<file path="src/rtl/mmio_arbiter.sv">
// Two-master MMIO arbiter: IDLE/ACCESS/DONE sequencer in front of the DM/timer bridge.
// Optional MMIO_ARB_ROUND_ROBIN_EN selects alternating tie-break instead of fixed m0 priority.
module mmio_arbiter #(
    localparam int unsigned AW = 32,
    localparam int unsigned DW = 32,
    localparam int unsigned BW = 4
) (
    input  logic          clk,
    input  logic          reset,
    input  logic          m0_req,
    input  logic [AW-1:0] m0_addr,
    input  logic [DW-1:0] m0_wdata,
    input  logic [BW-1:0] m0_byteen,
    output logic          m0_ack,
    output logic [DW-1:0] m0_rdata,
    output logic          m0_err,
    input  logic          m1_req,
    input  logic [AW-1:0] m1_addr,
    input  logic [DW-1:0] m1_wdata,
    input  logic [BW-1:0] m1_byteen,
    output logic          m1_ack,
    output logic [DW-1:0] m1_rdata,
    output logic          m1_err,
    output logic [AW-1:0] bus_addr,
    output logic [DW-1:0] bus_wdata,
    output logic [BW-1:0] bus_byteen,
    input  logic [DW-1:0] bus_rdata,
    output logic          busy
);

    localparam logic [AW-1:0] DM_LO  = AW'(32'h0000_0000);
    localparam logic [AW-1:0] DM_HI  = AW'(32'h0000_2FFF);
    localparam logic [AW-1:0] TC0_LO = AW'(32'h0000_7F00);
    localparam logic [AW-1:0] TC0_HI = AW'(32'h0000_7F0B);
    localparam logic [AW-1:0] TC1_LO = AW'(32'h0000_7F10);
    localparam logic [AW-1:0] TC1_HI = AW'(32'h0000_7F1B);
    localparam logic [AW-1:0] INT_A  = AW'(32'h0000_7F20);

    typedef enum logic [1:0] {
        IDLE   = 2'd0,
        ACCESS = 2'd1,
        DONE   = 2'd2
    } state_t;

    typedef struct packed {
        logic [AW-1:0] addr;
        logic [DW-1:0] wdata;
        logic [BW-1:0] byteen;
    } xact_t;

    state_t state;
    state_t state_nxt;
    logic   capture;
    logic   pick_m1;
    xact_t  winner;
    logic   winner_mapped;
    logic   hold_mapped;
    logic   last_grant;

    function automatic logic addr_mapped(input logic [AW-1:0] a);
        return ((a >= DM_LO)  && (a <= DM_HI))  ||
               ((a >= TC0_LO) && (a <= TC0_HI)) ||
               ((a >= TC1_LO) && (a <= TC1_HI)) ||
               (a == INT_A);
    endfunction

    // Arbitration: last_grant = 1 means m1 was served most recently.
    always_comb begin
        pick_m1 = 1'b0;
`ifdef MMIO_ARB_ROUND_ROBIN_EN
        pick_m1 = m1_req & (~m0_req | ~last_grant);
`else
        pick_m1 = m1_req & ~m0_req;
`endif
        winner = pick_m1 ? {m1_addr, m1_wdata, m1_byteen}
                         : {m0_addr, m0_wdata, m0_byteen};
        winner_mapped = addr_mapped(winner.addr);
    end

    // Next-state logic; requests are only looked at in IDLE.
    always_comb begin
        state_nxt = state;
        capture   = 1'b0;
        unique case (state)
            IDLE: begin
                if (m0_req || m1_req) begin
                    state_nxt = ACCESS;
                    capture   = 1'b1;
                end
            end
            ACCESS:  state_nxt = DONE;
            DONE:    state_nxt = IDLE;
            default: state_nxt = IDLE;
        endcase
    end

    // bus_addr/bus_wdata double as the holding registers; bus_byteen is live only in ACCESS.
    always_ff @(posedge clk) begin
        if (reset) begin
            state       <= IDLE;
            busy        <= 1'b0;
            bus_addr    <= '0;
            bus_wdata   <= '0;
            bus_byteen  <= '0;
            hold_mapped <= 1'b0;
            last_grant  <= 1'b1;
            m0_ack      <= 1'b0;
            m1_ack      <= 1'b0;
            m0_err      <= 1'b0;
            m1_err      <= 1'b0;
            m0_rdata    <= '0;
            m1_rdata    <= '0;
        end else begin
            state      <= state_nxt;
            busy       <= (state_nxt != IDLE);
            bus_byteen <= '0;
            m0_ack     <= 1'b0;
            m1_ack     <= 1'b0;
            m0_err     <= 1'b0;
            m1_err     <= 1'b0;
            if (capture) begin
                bus_addr    <= winner.addr;
                bus_wdata   <= winner.wdata;
                bus_byteen  <= winner_mapped ? winner.byteen : '0;
                hold_mapped <= winner_mapped;
                last_grant  <= pick_m1;
            end
            if (state == ACCESS) begin
                if (last_grant) begin
                    m1_ack   <= 1'b1;
                    m1_err   <= ~hold_mapped;
                    m1_rdata <= hold_mapped ? bus_rdata : '0;
                end else begin
                    m0_ack   <= 1'b1;
                    m0_err   <= ~hold_mapped;
                    m0_rdata <= hold_mapped ? bus_rdata : '0;
                end
            end
        end
    end

endmodule

</file>
<file path="config.mk">
export PLATFORM = asap7
export DESIGN_NAME = mmio_arbiter
export DESIGN_NICKNAME = d
export VERILOG_FILES = /design/src/rtl/mmio_arbiter.sv
export SDC_FILE = /design/constraint.sdc
export NUM_CORES = 1
export LEC_CHECK = 0
export ABC_AREA = 1
export BUFFER_PORTS_ARGS = -buffer_cell BUFx2_ASAP7_75t_R
export CORE_ASPECT_RATIO = 0.9
export CORE_UTILIZATION = 45
export CORNER = BC
export DETAILED_ROUTE_END_ITERATION = 6
export MAX_ROUTING_LAYER = M5
export PLACE_DENSITY = 0.75
export SLEW_MARGIN = 5
export SYNTH_ARGS = -nofsm -noshare
export SYNTH_HDL_FRONTEND = slang
export SYNTH_SLANG_ARGS = --single-unit
</file>
<file path="constraint.sdc">
# times in ps, capacitances in fF
create_clock -name clk -period 220 [get_ports clk]
set_input_delay 0 -clock clk [delete_from_list [all_inputs] [get_ports clk]]
set_output_delay 0 -clock clk [all_outputs]
set_load 5 [all_outputs]
</file>
[Yosys cells after proc, flatten, opt, wreduce, memory -nomap -nowiden]
Cells that the tools add are included.
Cells by class
  bitwise operators: 7
  muxes and demuxes: 8
  reductions and logical operators: 14
  $lt $le $gt $ge: 5
  equality and inequality tests: 2
Operators with widths (count)
  $mux 68: 1
  $ge 32x15->1 const B: 2
  $le 32x15->1 const B: 2
  $eq 32x15->1 const B: 1
  $le 32x14->1 const B: 1
  $mux 32: 1
  $reduce_or 3->1: 3
  $not 1->1: 6
  $logic_or 1x1->1: 4
  $mux 1: 4
  $pmux 2 s2: 1
  $reduce_and 2->1: 2
  $eq 2x1->1 const B: 1
  $logic_and 1x1->1: 2
  $logic_not 2->1: 1
  $mux 2: 1
  $reduce_bool 2->1: 1
  $reduce_or 2->1: 1
  $and 1x1->1: 1
Storage, ports and cells
  output and inout port bits: 137
  bits in registers: 141

[Logic depth before layout (Yosys ltp)]
Gate-level depths: netlist (run 1).
  depth after elaboration: 10
  depth in mapped cells: 11
  depth with buffers taken out: 9

[Worst setup path before layout (run 1)]
OpenSTA, ideal clock, no wires.
  path type: flip-flop to flip-flop
  start: reg state[0]
  end: reg m0_rdata[24]
  stages on the path, launching flop included: 7
  setup time: 10.1 ps
  setup slack: 38.2 ps
  arrival: 171.7 ps
  path through: DFFHQNx1 INVx1 AND3x1 INVx1 BUFx2 AO21x1 OA211x2
On the way
  word-level cells in the longest chain between the ends: 2
RTL lines
  start, declared: RTL line 51  | state_t state;
  start signal, assigned: RTL line 114  | state <= state_nxt;
  $eq 2x1->1: RTL line 128  | if (state == ACCESS) begin
  $reduce_and 2->1 (no source line)
  end signal, assigned: RTL line 136  | m0_rdata <= hold_mapped ? bus_rdata : '0;
  end, declared: RTL line 15  | output logic [DW-1:0] m0_rdata,
No other way between the ends.
A chain may end at the register's enable or synchronous reset.

[Worst setup path after layout (run 1)]
  start: reg state[1]
  end: reg bus_addr[4]
On the way
  word-level cells in the longest chain between the ends: 2
RTL lines
  $logic_not 2->1: RTL line 84  | unique case (state)
  $mux 1: RTL line 84
  end signal, assigned: RTL line 122  | bus_addr <= winner.addr;
  end, declared: RTL line 24  | output logic [AW-1:0] bus_addr,
No other way between the ends.

==> results of run 1 <==
registers in the layout, indices dropped and copies added (netlist names), 2 cells and up:
signal,cells
m1_rdata,32
bus_addr,32
state,2
bus_byteen,4
m0_rdata,32
bus_wdata,32
synth_stat cells:
library cell	instances
BUFx2	50
AOI21x1	25
INVx5	1
AO22x1	57
AND3x1	42
NAND3x2	1
AO21x1	99
INVx1	158
OAI21x1	19
BUFx3	3
OAI22x1	4
NOR2x1	13
AO32x1	3
NOR3x1	5
INVx8	1
NOR2x2	1
AND2x4	1
BUFx6f	2
NAND2x1	65
AND2x2	6
AOI22x1	2
OA211x2	50
BUFx12f	3
DFFHQNx1	141
NAND2x2	7
NAND3x1	8
per-stage QoR:
stage / util / cells / total power, uW
floorplan: - / 767 / 1570
global placement: 0.559 / 1135 / 1750
detailed placement: 0.559 / 1135 / 1760
CTS: 0.672 / 1404 / 3010
global route: 0.766 / 1677 / 3220
finish: 0.766 / 1677 / 3160
critical path, cell delays in order (launching register included):
cell and delay, ps:
DFFHQNx1 48, NAND2x1 10, AO21x1 20, NOR2x1 14, BUFx6f 28, INVx1 29, OAI22x1 16, BUFx2 16
cells by family after synthesis:
group / after synthesis / share of synthesized area
buffers and inverters: 218 / 0.126
and+or+nand+nor: 149 / 0.153
AOI/OAI and AO/OA: 259 / 0.294
DFF: 141 / 0.427
routing by layer:
metal / global-route usage / vias to the layer above / wire length, um
M7: - / - / 0
M4: 0.0529 / 257 / 460
M1: - / 4118 / -
M5: 0.0418 / 0 / 273
M3: 0.228 / 1079 / 1840
M6: - / 0 / 0
M2: 0.278 / 5710 / 1150
report_power, final:
group	internal [uW]	switching [uW]	leakage, uW
Combinational	430	451	0.0713
Clock	711	460	0.00589
Sequential	1080	29.9	0.0230
Total	2220	940	0.100
path summary, 6_finish.rpt:
check / start / endpoint / slack (ps) / cells past startpoint
setup reg to reg: state[1] / bus_addr[4] / 26 / 7
setup / recovery: state[1] / bus_addr[4] / 26 / 7
hold reg to reg: m0_rdata[10] / m0_rdata[10] / 36 / 1
hold / removal: m0_addr[0] / bus_addr[0] / 2 / 7
cell type report:
| cell class | count | area (um^2) | share of cell area |
|---|---|---|---|
| multi-input cells | 408 | 43.0 | 0.265 |
| inverters | 160 | 7.16 | 0.0441 |
| flip-flops and latches | 141 | 41.1 | 0.253 |
| repair buffers | 834 | 61.4 | 0.378 |
| well taps | 102 | 2.97 | 0.0183 |
| clock inverters | 10 | 1.44 | 0.00889 |
| clock buffers | 22 | 5.19 | 0.0320 |
==> results by group, run 1 <==
Status
  • Result of the run: complete, no violations

Floorplanning
  • Num ports: 309
  • DIE AREA: 277 um^2
  • Horizontal die dimension: about 17 um
  • Initial Utilization: 0.454
  • Die height: about 16 um
  • Number of cell rows: 51
  • Total core area: 212 um^2

Clock tree
  • TritonCTS clock tree: done
  • Clock transition at the registers of the reported paths: 12 ps
  • Setup Buffers After CTS: 0
  • Worst skew pair latency: between 60 and 70 ps
  • Number of CTS-inserted buffers: 17
  • Count of hold-fix buffers inserted at cts: 237
  • H-tree Lvls: 4
  • Maximum buffer depth of the clock tree: 2
  • Cell at the root of the clock tree: BUFx4
  • Resized Gates After CTS: 0
  • Clk sinks: 141

Detailed routing
  • Final WL: ~3700 um
  • 1st-iter DRT viols: ~240
  • Wirelength per Cell: 2.23 um
  • Ratio of routed vias to standard cells: 6.66
  • Vias: 11164
  • Antenna Nets Post-Route: 0
  • TritonRoute pass-1 iters: 4
  • DRC errors left: 0

Worst setup path
  • Setup CP Type: reg -> reg
  • Worst Path Max Fanout: between 60 and 70
  • Req. time, crit path: roughly 270 ps
  • Critical path launch point type: register
  • Endpoint kind of the worst setup timing path: register
  • Worst path arrival time: 247 ps

Global route
  • Global router's overall resource usage: 0.159
  • Grt total ovfl: 0
  • First-pass GRT wire length: 4330 um
  • Maximum number of pins on one net before global-route repair: 65
  • Number of global-route vias before repair: just under 9000

Cells and area
  • Final cell area excluding filler cells: 162 um^2
  • Share of final-layout standard cells stronger than drive strength 1: 0.593
  • Commonest cells after routing, fill and taps aside: BUFx2 (819), INVx1 (158), DFFHQNx1 (141)
  • Number of fill cells in the layout: 796
  • Final net count: 1734
  • Synthesis-to-layout area growth: 68.6%
  • Most common cell after layout, fill and taps aside: BUFx2
  • Total inserted antenna cells: 0

Synthesis
  • Synth top area cells: DFFHQNx1 (43%), AO21x1 (9.0%), AO22x1 (7.8%)
  • Mapped Avg Cell Area: 0.126 um^2
  • Register bit total from synthesis: 141
  • Synthesized netlist net count: 939
  • Area of the mapped netlist: 96.3 um^2
  • Cell type with the largest total area after synthesis: DFFHQNx1
  • Top cell type's share of synthesized area: 0.427
  • Count of synthesis-stage warnings from yosys: 1
  • Gate count after technology mapping: 767
  • Portion of the post-synthesis area used by sequential elements: 0.427
  • Number of distinct library cells after synthesis: 26

Job
  • Max cap viols: 0

Timing
  • Final critical-path required period: 194 ps
  • Final count of hold timing violations: 0
  • Aggregate negative setup slack: 0 ps
  • Hold slack: 2.06 ps
  • Measured slew at the worst slew-check pin: roughly 120 ps
  • Final setup margin: 26.2 ps
  • Max Transition Viols Final: 0
  • Setup repair after global routing missed its margin: false
  • Max transition margin: 0.639
  • Worst clock skew: between 3 and 4 ps
  • Final Cycle Share: 0.881
  • Setup Viol. Count Final: 0
  • Achievable frequency: 5160 MHz

Pwr
  • Maximum VDD drop: 9680 uV
  • Power per cell area: between 15000 and 20000 nW/um^2
  • Static leakage: around 0.10 uW

Placement
  • RePlAce Congestion: 0.616
  • Placement Setup Slack: 21.8 ps
  • Count of buffers from port buffering: ~310
  • Detailed placement HPWL: 1880 um
  • Area post-placement: 119 um^2

Min path
  • Class of the tightest hold or removal check: in -> reg
(Power assumes the default switching activity.)
==> inputs of run 2 (changes only) <==
--- a/config.mk
+++ b/config.mk
@@ -5,15 +5,13 @@
 export SDC_FILE = /design/constraint.sdc
 export NUM_CORES = 1
 export LEC_CHECK = 0
-export ABC_AREA = 1
 export BUFFER_PORTS_ARGS = -buffer_cell BUFx2_ASAP7_75t_R
 export CORE_ASPECT_RATIO = 0.9
 export CORE_UTILIZATION = 45
 export CORNER = BC
 export DETAILED_ROUTE_END_ITERATION = 6
 export MAX_ROUTING_LAYER = M5
-export PLACE_DENSITY = 0.75
-export SLEW_MARGIN = 5
+export PLACE_DENSITY = 0.76
 export SYNTH_ARGS = -nofsm -noshare
 export SYNTH_HDL_FRONTEND = slang
 export SYNTH_SLANG_ARGS = --single-unit
==> run 2 against run 1 <==
Combinational power fell by 4.4%. Clock skew increased by 0.084 ps. Global-route usage is 0.58 points higher. First-iteration DRC count increased by 11%. Maximum frequency is 3.0% higher. Die area down 2.9%. Routed wire length fell by 1.8%. Core utilization increased by 0.64 points. Critical path depth shrank 2. Clock-buffer cell count down 1. Largest power group unchanged.
==> results by group, run 2 <==
Synthesis
  • Top cell type's share of synthesized area: 0.442 (+0.0146)
  • Number of distinct library cells after synthesis: 31 (+19%)
  • Synth top area cells: DFFHQNx1 (44%), AO21x1 (12%), AO22x1 (9.0%)
  • Most used DFF post-synth: DFFHQNx1
  • Portion of the post-synthesis area used by sequential elements: 0.442 (+0.0146)
  • Mapped Avg Cell Area: 0.125 um^2 (-0.58%)
  • Commonest cells in the synthesized netlist: INVx1 (148), DFFHQNx1 (141), AO21x1 (131)
  • Register bit total from synthesis: 141 (unchanged)
  • Cell type with the largest total area after synthesis: DFFHQNx1
  • Synthesized netlist net count: 918 (-2.2%)
  • Top-count cell post-synth: INVx1
  • Area of the mapped netlist: 93.1 um^2 (-3.3%)
  • Count of synthesis-stage warnings from yosys: 1 (unchanged)
  • Async set-or-reset flop fraction in the synthesized netlist: 0 (unchanged)
  • Gate count after technology mapping: 746 (-2.7%)

Timing
  • Final setup margin: 31.9 ps (+5.70 ps)
  • Final critical-path required period: 188 ps (-5.70 ps)
  • Worst clock skew: 3.62 ps (+0.0844 ps)
  • Setup repair after global routing missed its margin: false
  • Measured slew at the worst slew-check pin: 114 ps (-1.66 ps)
  • Final Cycle Share: 0.855 (-0.0259)
  • Achievable frequency: 5320 MHz (+3.0%)
  • Aggregate negative setup slack: 0 ps (unchanged)
  • Hold slack: 5.23 ps (+3.17 ps)
  • Final count of hold timing violations: 0 (unchanged)
  • Max transition margin: 0.644 (+0.00518)
  • Setup Viol. Count Final: 0 (unchanged)
  • Max Transition Viols Final: 0 (unchanged)

Placement
  • Placement Setup Slack: 45.0 ps (+23.2 ps)
  • RePlAce Congestion: 0.603 (-2.1%)
  • Count of buffers from port buffering: 308 (unchanged)
  • Area post-placement: 116 um^2 (-2.2%)
  • Detailed placement HPWL: 1870 um (-0.39%)

Job
  • Max cap viols: 0 (unchanged)

Detailed routing
  • Wirelength per Cell: 2.26 um (+1.7%)
  • Antenna Nets Post-Route: 0 (unchanged)
  • Ratio of routed vias to standard cells: 6.89 (+3.5%)
  • Vias: 11156 (-0.072%)
  • Routed length on M2: 1090 um (-5.4%)
  • 1st-iter DRT viols: 267 (+11%)
  • Final WL: 3670 um (-1.8%)
  • TritonRoute pass-1 iters: 4 (unchanged)
  • M4 Wirelength: 488 um (+6.1%)
  • M3 wire length: 1870 um (+1.6%)
  • DRC errors left: 0 (unchanged)

Clock tree
  • Clock transition at the registers of the reported paths: 13 ps (about the same)
  • Worst skew pair latency: 62 ps (about the same)
  • Number of CTS-inserted buffers: 17 (unchanged)
  • Setup Buffers After CTS: 0 (unchanged)
  • TritonCTS clock tree: done
  • Clk sinks: 141 (unchanged)
  • H-tree Lvls: 4 (unchanged)
  • Maximum buffer depth of the clock tree: 2 (unchanged)
  • Cell at the root of the clock tree: BUFx4

Pwr
  • Power per cell area: 19500 nW/um^2 (+0.15%)
  • Total power: 3080 uW (-2.7%)
  • Static leakage: 0.0966 uW (-3.6%)
  • Maximum VDD drop: 7710 uV (-20%)

Cells and area
  • Number of fill cells in the layout: 802 (+0.75%)
  • Share of final-layout standard cells stronger than drive strength 1: 0.612 (+0.0186)
  • Final cell area excluding filler cells: 158 um^2 (-2.9%)
  • Most common cell after layout, fill and taps aside: BUFx2
  • Commonest cells after routing, fill and taps aside: BUFx2 (783), INVx1 (148), DFFHQNx1 (141)
  • Total inserted antenna cells: 0 (unchanged)
  • Final net count: 1678 (-3.2%)
  • Synthesis-to-layout area growth: 69.3%

Status
  • Result of the run: complete, no violations

Global route
  • Grt total ovfl: 0 (unchanged)
  • Maximum number of pins on one net before global-route repair: 70 (+7.7%)
  • Number of global-route vias before repair: 8930 (+2.2%)
  • Global router's overall resource usage: 0.165 (+0.00579)
  • First-pass GRT wire length: 4390 um (+1.4%)

Floorplanning
  • Die height: 15.6 um (-1.5%)
  • Initial Utilization: 0.456 (+0.00179)
  • Horizontal die dimension: 17.2 um (-1.5%)
  • DIE AREA: 269 um^2 (-2.9%)
  • Num ports: 309 (unchanged)
  • Total core area: 204 um^2 (-3.7%)
  • Number of cell rows: 50 (-2.0%)

Worst setup path
  • Req. time, crit path: 277 ps (+4 ps)
  • Worst path arrival time: 245 ps (-2 ps)
  • Worst Path Max Fanout: 67 (+4.7%)
  • Critical path launch point type: register
  • Endpoint kind of the worst setup timing path: register
  • Setup CP Type: reg -> reg

Min path
  • Class of the tightest hold or removal check: in -> reg
run 2: cell count changes after synthesis, moves of 8 or more:
cell,before,now
NAND2x1,65,3
NOR2x1,13,4
OAI21x1,19,4
INVx1,158,148
AOI21x1,25,2
OA211x2,50,68
BUFx2,50,59
AO21x1,99,131
AND3x1,42,71
NAND3x1,8,0
OR4x1,0,9
run 2: area by class of cell:
type,instances,area (um^2),area share
repair buffers,806,59.4,0.377
flip-flops and latches,141,41.1,0.261
multi-input cells,390,40.5,0.257
inverters,150,6.60,0.0419
clock buffers,21,4.59,0.0291
well taps,100,2.92,0.0185
clock inverters,11,2.57,0.0163
run 2: report_power, final:
| group | leakage [uW] | internal [uW] | switching, uW |
|---|---|---|---|
| Sequential | 0.0230 | 1080 | 25.9 |
| Clock | 0.00552 | 638 | 490 |
| Combinational | 0.0681 | 426 | 416 |
run 2: cell families after synthesis:
group,synth area share
AOI/OAI and AO/OA,0.323
buffers and inverters,0.124
DFF,0.442
and+or+nand+nor,0.112
run 2: final timing paths:
check	start	end	slack (ps)	cells past startpoint
worst min-delay path	reset	state[0]	5	5
worst max register to register	state[0]	bus_wdata[18]	32	5
worst min register to register	hold_mapped	m1_err	37	1
worst max-delay path	state[0]	bus_wdata[18]	32	5
run 2: metal layers:
| metal | GRT usage | share of wire | vias to the layer above |
|---|---|---|---|
| M4 | 0.0622 | 0.13 | 235 |
| M5 | 0.0420 | 0.057 | 0 |
| M3 | 0.252 | 0.51 | 1119 |
| M1 | - | - | 4092 |
| M7 | - | 0 | - |
| M6 | - | 0 | 0 |
| M2 | 0.264 | 0.30 | 5710 |
run 2: repair_timing:
action,4_1_cts,5_1_grt
endpoints found under the hold margin,135,135
gates resized for setup,0,0
hold buffers,230,245
run 2: worst max-delay path, cell delays in order (launching register included):
cell	delay (ps)
DFFHQNx1	44
OA211x2	35
AND2x2	18
BUFx6f	27
AO22x1	33
BUFx2	15
run 2: per-stage QoR:
step           utilization  cells
6_report             0.773   1619
4_1_cts              0.685   1374
3_3_place_gp         0.568   1112
3_5_place_dp         0.568   1112
5_1_grt              0.773   1619
2_1_floorplan            -    746
==> inputs of run 3 (changes only) <==
--- a/config.mk
+++ b/config.mk
@@ -12,6 +12,7 @@
 export DETAILED_ROUTE_END_ITERATION = 6
 export MAX_ROUTING_LAYER = M5
 export PLACE_DENSITY = 0.76
+export REMOVE_ABC_BUFFERS = 1
 export SYNTH_ARGS = -nofsm -noshare
 export SYNTH_HDL_FRONTEND = slang
 export SYNTH_SLANG_ARGS = --single-unit
==> run 3 against run 2 <==
Non-clock buffer count down 6. First-iteration DRC count down 13%. Clock skew down 0.80 ps. Maximum frequency down 9.2%. Critical path type unchanged.
==> results by group, run 3 (synthesized netlist as in run 2, its figures left out) <==
Timing
  • Worst clock skew: 2.82 ps (-0.803 ps)
  • Final critical-path required period: 207 ps (+19.1 ps)
  • Final Cycle Share: 0.941 (+0.0866)
  • Final count of hold timing violations: 0 (unchanged)
  • Aggregate negative setup slack: 0 ps (unchanged)
  • Measured slew at the worst slew-check pin: 122 ps (+7.70 ps)
  • Final setup margin: 12.9 ps (-19.1 ps)
  • Hold slack: 2.75 ps (-2.48 ps)
  • Setup repair after global routing missed its margin: false
  • Achievable frequency: 4830 MHz (-9.2%)
  • Max Transition Viols Final: 0 (unchanged)
  • Setup Viol. Count Final: 0 (unchanged)
  • Max transition margin: 0.620 (-0.0240)

Cells and area
  • Synthesis-to-layout area growth: 68.6%
  • Most common cell after layout, fill and taps aside: BUFx2
  • Share of final-layout standard cells stronger than drive strength 1: 0.610 (-0.00154)
  • Sequential cell area: 41.1 um^2 (unchanged)
  • Area occupied by multi-input gates: 40.5 um^2 (unchanged)
  • Final net count: 1672 (-0.36%)
  • Commonest cells after routing, fill and taps aside: BUFx2 (781), INVx1 (148), DFFHQNx1 (141)
  • Number of fill cells in the layout: 771 (-3.9%)
  • Total inserted antenna cells: 0 (unchanged)

Placement
  • Placement Setup Slack: 27.8 ps (-17.2 ps)
  • Count of buffers from port buffering: 308 (unchanged)
  • Detailed placement HPWL: 1860 um (-0.48%)
  • RePlAce Congestion: 0.667 (+11%)

Worst setup path
  • Terminus of the critical flop-to-flop path: bus_wdata[14]
  • Setup CP Type: reg -> reg
  • Worst reg2reg startpoint: state[1]
  • Library cell contributing the largest single delay on the critical path: DFFHQNx1
  • Req. time, crit path: 273 ps (-4 ps)
  • Worst path arrival time: 260 ps (+15 ps)
  • Depth of the worst register-to-register path: 5 (unchanged)
  • Worst Path Max Fanout: 60 (-10%)
  • Critical path cell sequence: OA211x2 -> NOR2x1 -> BUFx6f -> AO22x1 -> BUFx2
  • Endpoint kind of the worst setup timing path: register
  • Critical path launch point type: register
  • Delay of the slowest cell on the worst path: 45 ps (about the same)
  • Register-to-register path setup slack: 13 ps (-19 ps)

Pwr
  • Static leakage: 0.0973 uW (+0.78%)
  • Total power: 3180 uW (+3.3%)
  • Sequential power share: 0.349 (-0.011)
  • Clock power frac: 0.387 (+0.020)
  • Power per cell area: 20200 nW/um^2 (+3.7%)
  • Part of the power in combinational logic: 0.265 (-0.009)
  • Internal: 2310 uW (+7.8%)
  • Maximum VDD drop: 8110 uV (+5.1%)
  • Switch Pwr: 866 uW (-7.1%)
  • Switching share of total power: 0.272 (-0.0304)

Floorplanning
  • Die height: 15.6 um (unchanged)
  • Num ports: 309 (unchanged)
  • Total core area: 204 um^2 (unchanged)
  • Number of cell rows: 50 (unchanged)
  • Horizontal die dimension: 17.2 um (unchanged)
  • DIE AREA: 269 um^2 (unchanged)
  • Initial Utilization: 0.456 (unchanged)

Clock tree
  • Setup Buffers After CTS: 0 (unchanged)
  • Maximum buffer depth of the clock tree: 2 (unchanged)
  • Cell at the root of the clock tree: BUFx4
  • Worst skew pair latency: 61 ps (about the same)
  • Number of CTS-inserted buffers: 17 (unchanged)
  • Count of hold-fix buffers inserted at cts: 230 (unchanged)
  • Clock transition at the registers of the reported paths: 13 ps (about the same)
  • TritonCTS clock tree: done
  • Resized Gates After CTS: 0 (unchanged)
  • Clk sinks: 141 (unchanged)
  • H-tree Lvls: 4 (unchanged)

Detailed routing
  • Antenna Nets Post-Route: 0 (unchanged)
  • Vias: 10898 (-2.3%)
  • DRC errors left: 0 (unchanged)
  • Wirelength per Cell: 2.17 um (-4.3%)
  • Final WL: 3490 um (-4.7%)
  • Ratio of routed vias to standard cells: 6.76 (-1.9%)
  • 1st-iter DRT viols: 232 (-13%)
  • TritonRoute pass-1 iters: 4 (unchanged)

Global route
  • Global router's overall resource usage: 0.167 (+0.00224)
  • GR M4 Demand/Resource: 0.0695 (+0.00720)
  • Top Usage Layer GRT: M2
  • Grt total ovfl: 0 (unchanged)
  • Global-route M2 utilization: 0.275 (+0.0110)
  • M3 Usage GRT: 0.240 (-0.0112)
  • First-pass GRT wire length: 4430 um (+0.91%)
  • Maximum number of pins on one net before global-route repair: 70 (unchanged)
  • Number of global-route vias before repair: 8749 (-2.0%)

Min path
  • Cells on Worst Hold Path: 6 (+1)
  • Endpoint with the worst hold slack: bus_wdata[27]
  • Class of the tightest hold or removal check: in -> reg
  • Hold path startpoint: m1_wdata[27]

Status
  • Result of the run: complete, no violations

Job
  • Max cap viols: 0 (unchanged)
run 3: cell count changes in the layout (fill, tap and decap cells not counted), moves of 2 or more:
cell          change
BUFx12            +2
BUFx2             -2
BUFx24            +2
BUFx3             -9
BUFx6f            +5
CKINVDCx5p33      -3
CKINVDCx6p67      -3
INVx3             +2
run 3: power groups by stage:
stage | logic [uW] | clock network, uW | registers [uW]
after floorplan | 378 | 0 | 1130
after global placement | 592 | 0 | 1130
after detailed placement | 594 | 0 | 1130
after CTS | 707 | 1230 | 1110
after global routing | 864 | 1260 | 1110
final | 841 | 1230 | 1110
run 3: worst max-delay path by stage:
stage	startpoint	slack, ps	endpoint	cells after the start
4_1_cts	state[1]	20	bus_byteen[3]	6
3_3_place_gp	state[1]	31	bus_byteen[0]	5
3_5_place_dp	state[1]	28	bus_byteen[0]	5
2_1_floorplan	m0_req	-130	bus_byteen[0]	5
5_1_grt	state[1]	12	bus_byteen[0]	6
6_report	state[1]	13	bus_wdata[14]	5
run 3: stage by stage:
step           instances  utilization  area (um^2)
2_1_floorplan        681            -         88.2
3_3_place_gp        1108        0.568          116
3_5_place_dp        1108        0.568          116
4_1_cts             1370        0.682          139
5_1_grt             1613        0.769          157
6_report            1613        0.769          157
run 3: worst max-delay path: cells and delay by family, from the launching register on:
kind / cells / cell delay [ps]
simple gates: 1 / 20
compound gates: 2 / 66
flops: 1 / 45
buf+inv: 2 / 38
run 3: metal layers:
metal  wire, um  vias up
M1            -     4080
M2         1080     5547
M3         1710     1085
M4          534      186
M5          165        0
M6            0        0
M7            0        -
run 3: cell type report:
cell class,instances,share of cell area
Clock buffer,26,0.0385
Timing Repair Buffer,800,0.377
Inverter,150,0.0421
Tap cell,100,0.0186
Clock inverter,6,0.00372
Multi-Input combinational cell,390,0.258
Sequential cell,141,0.262
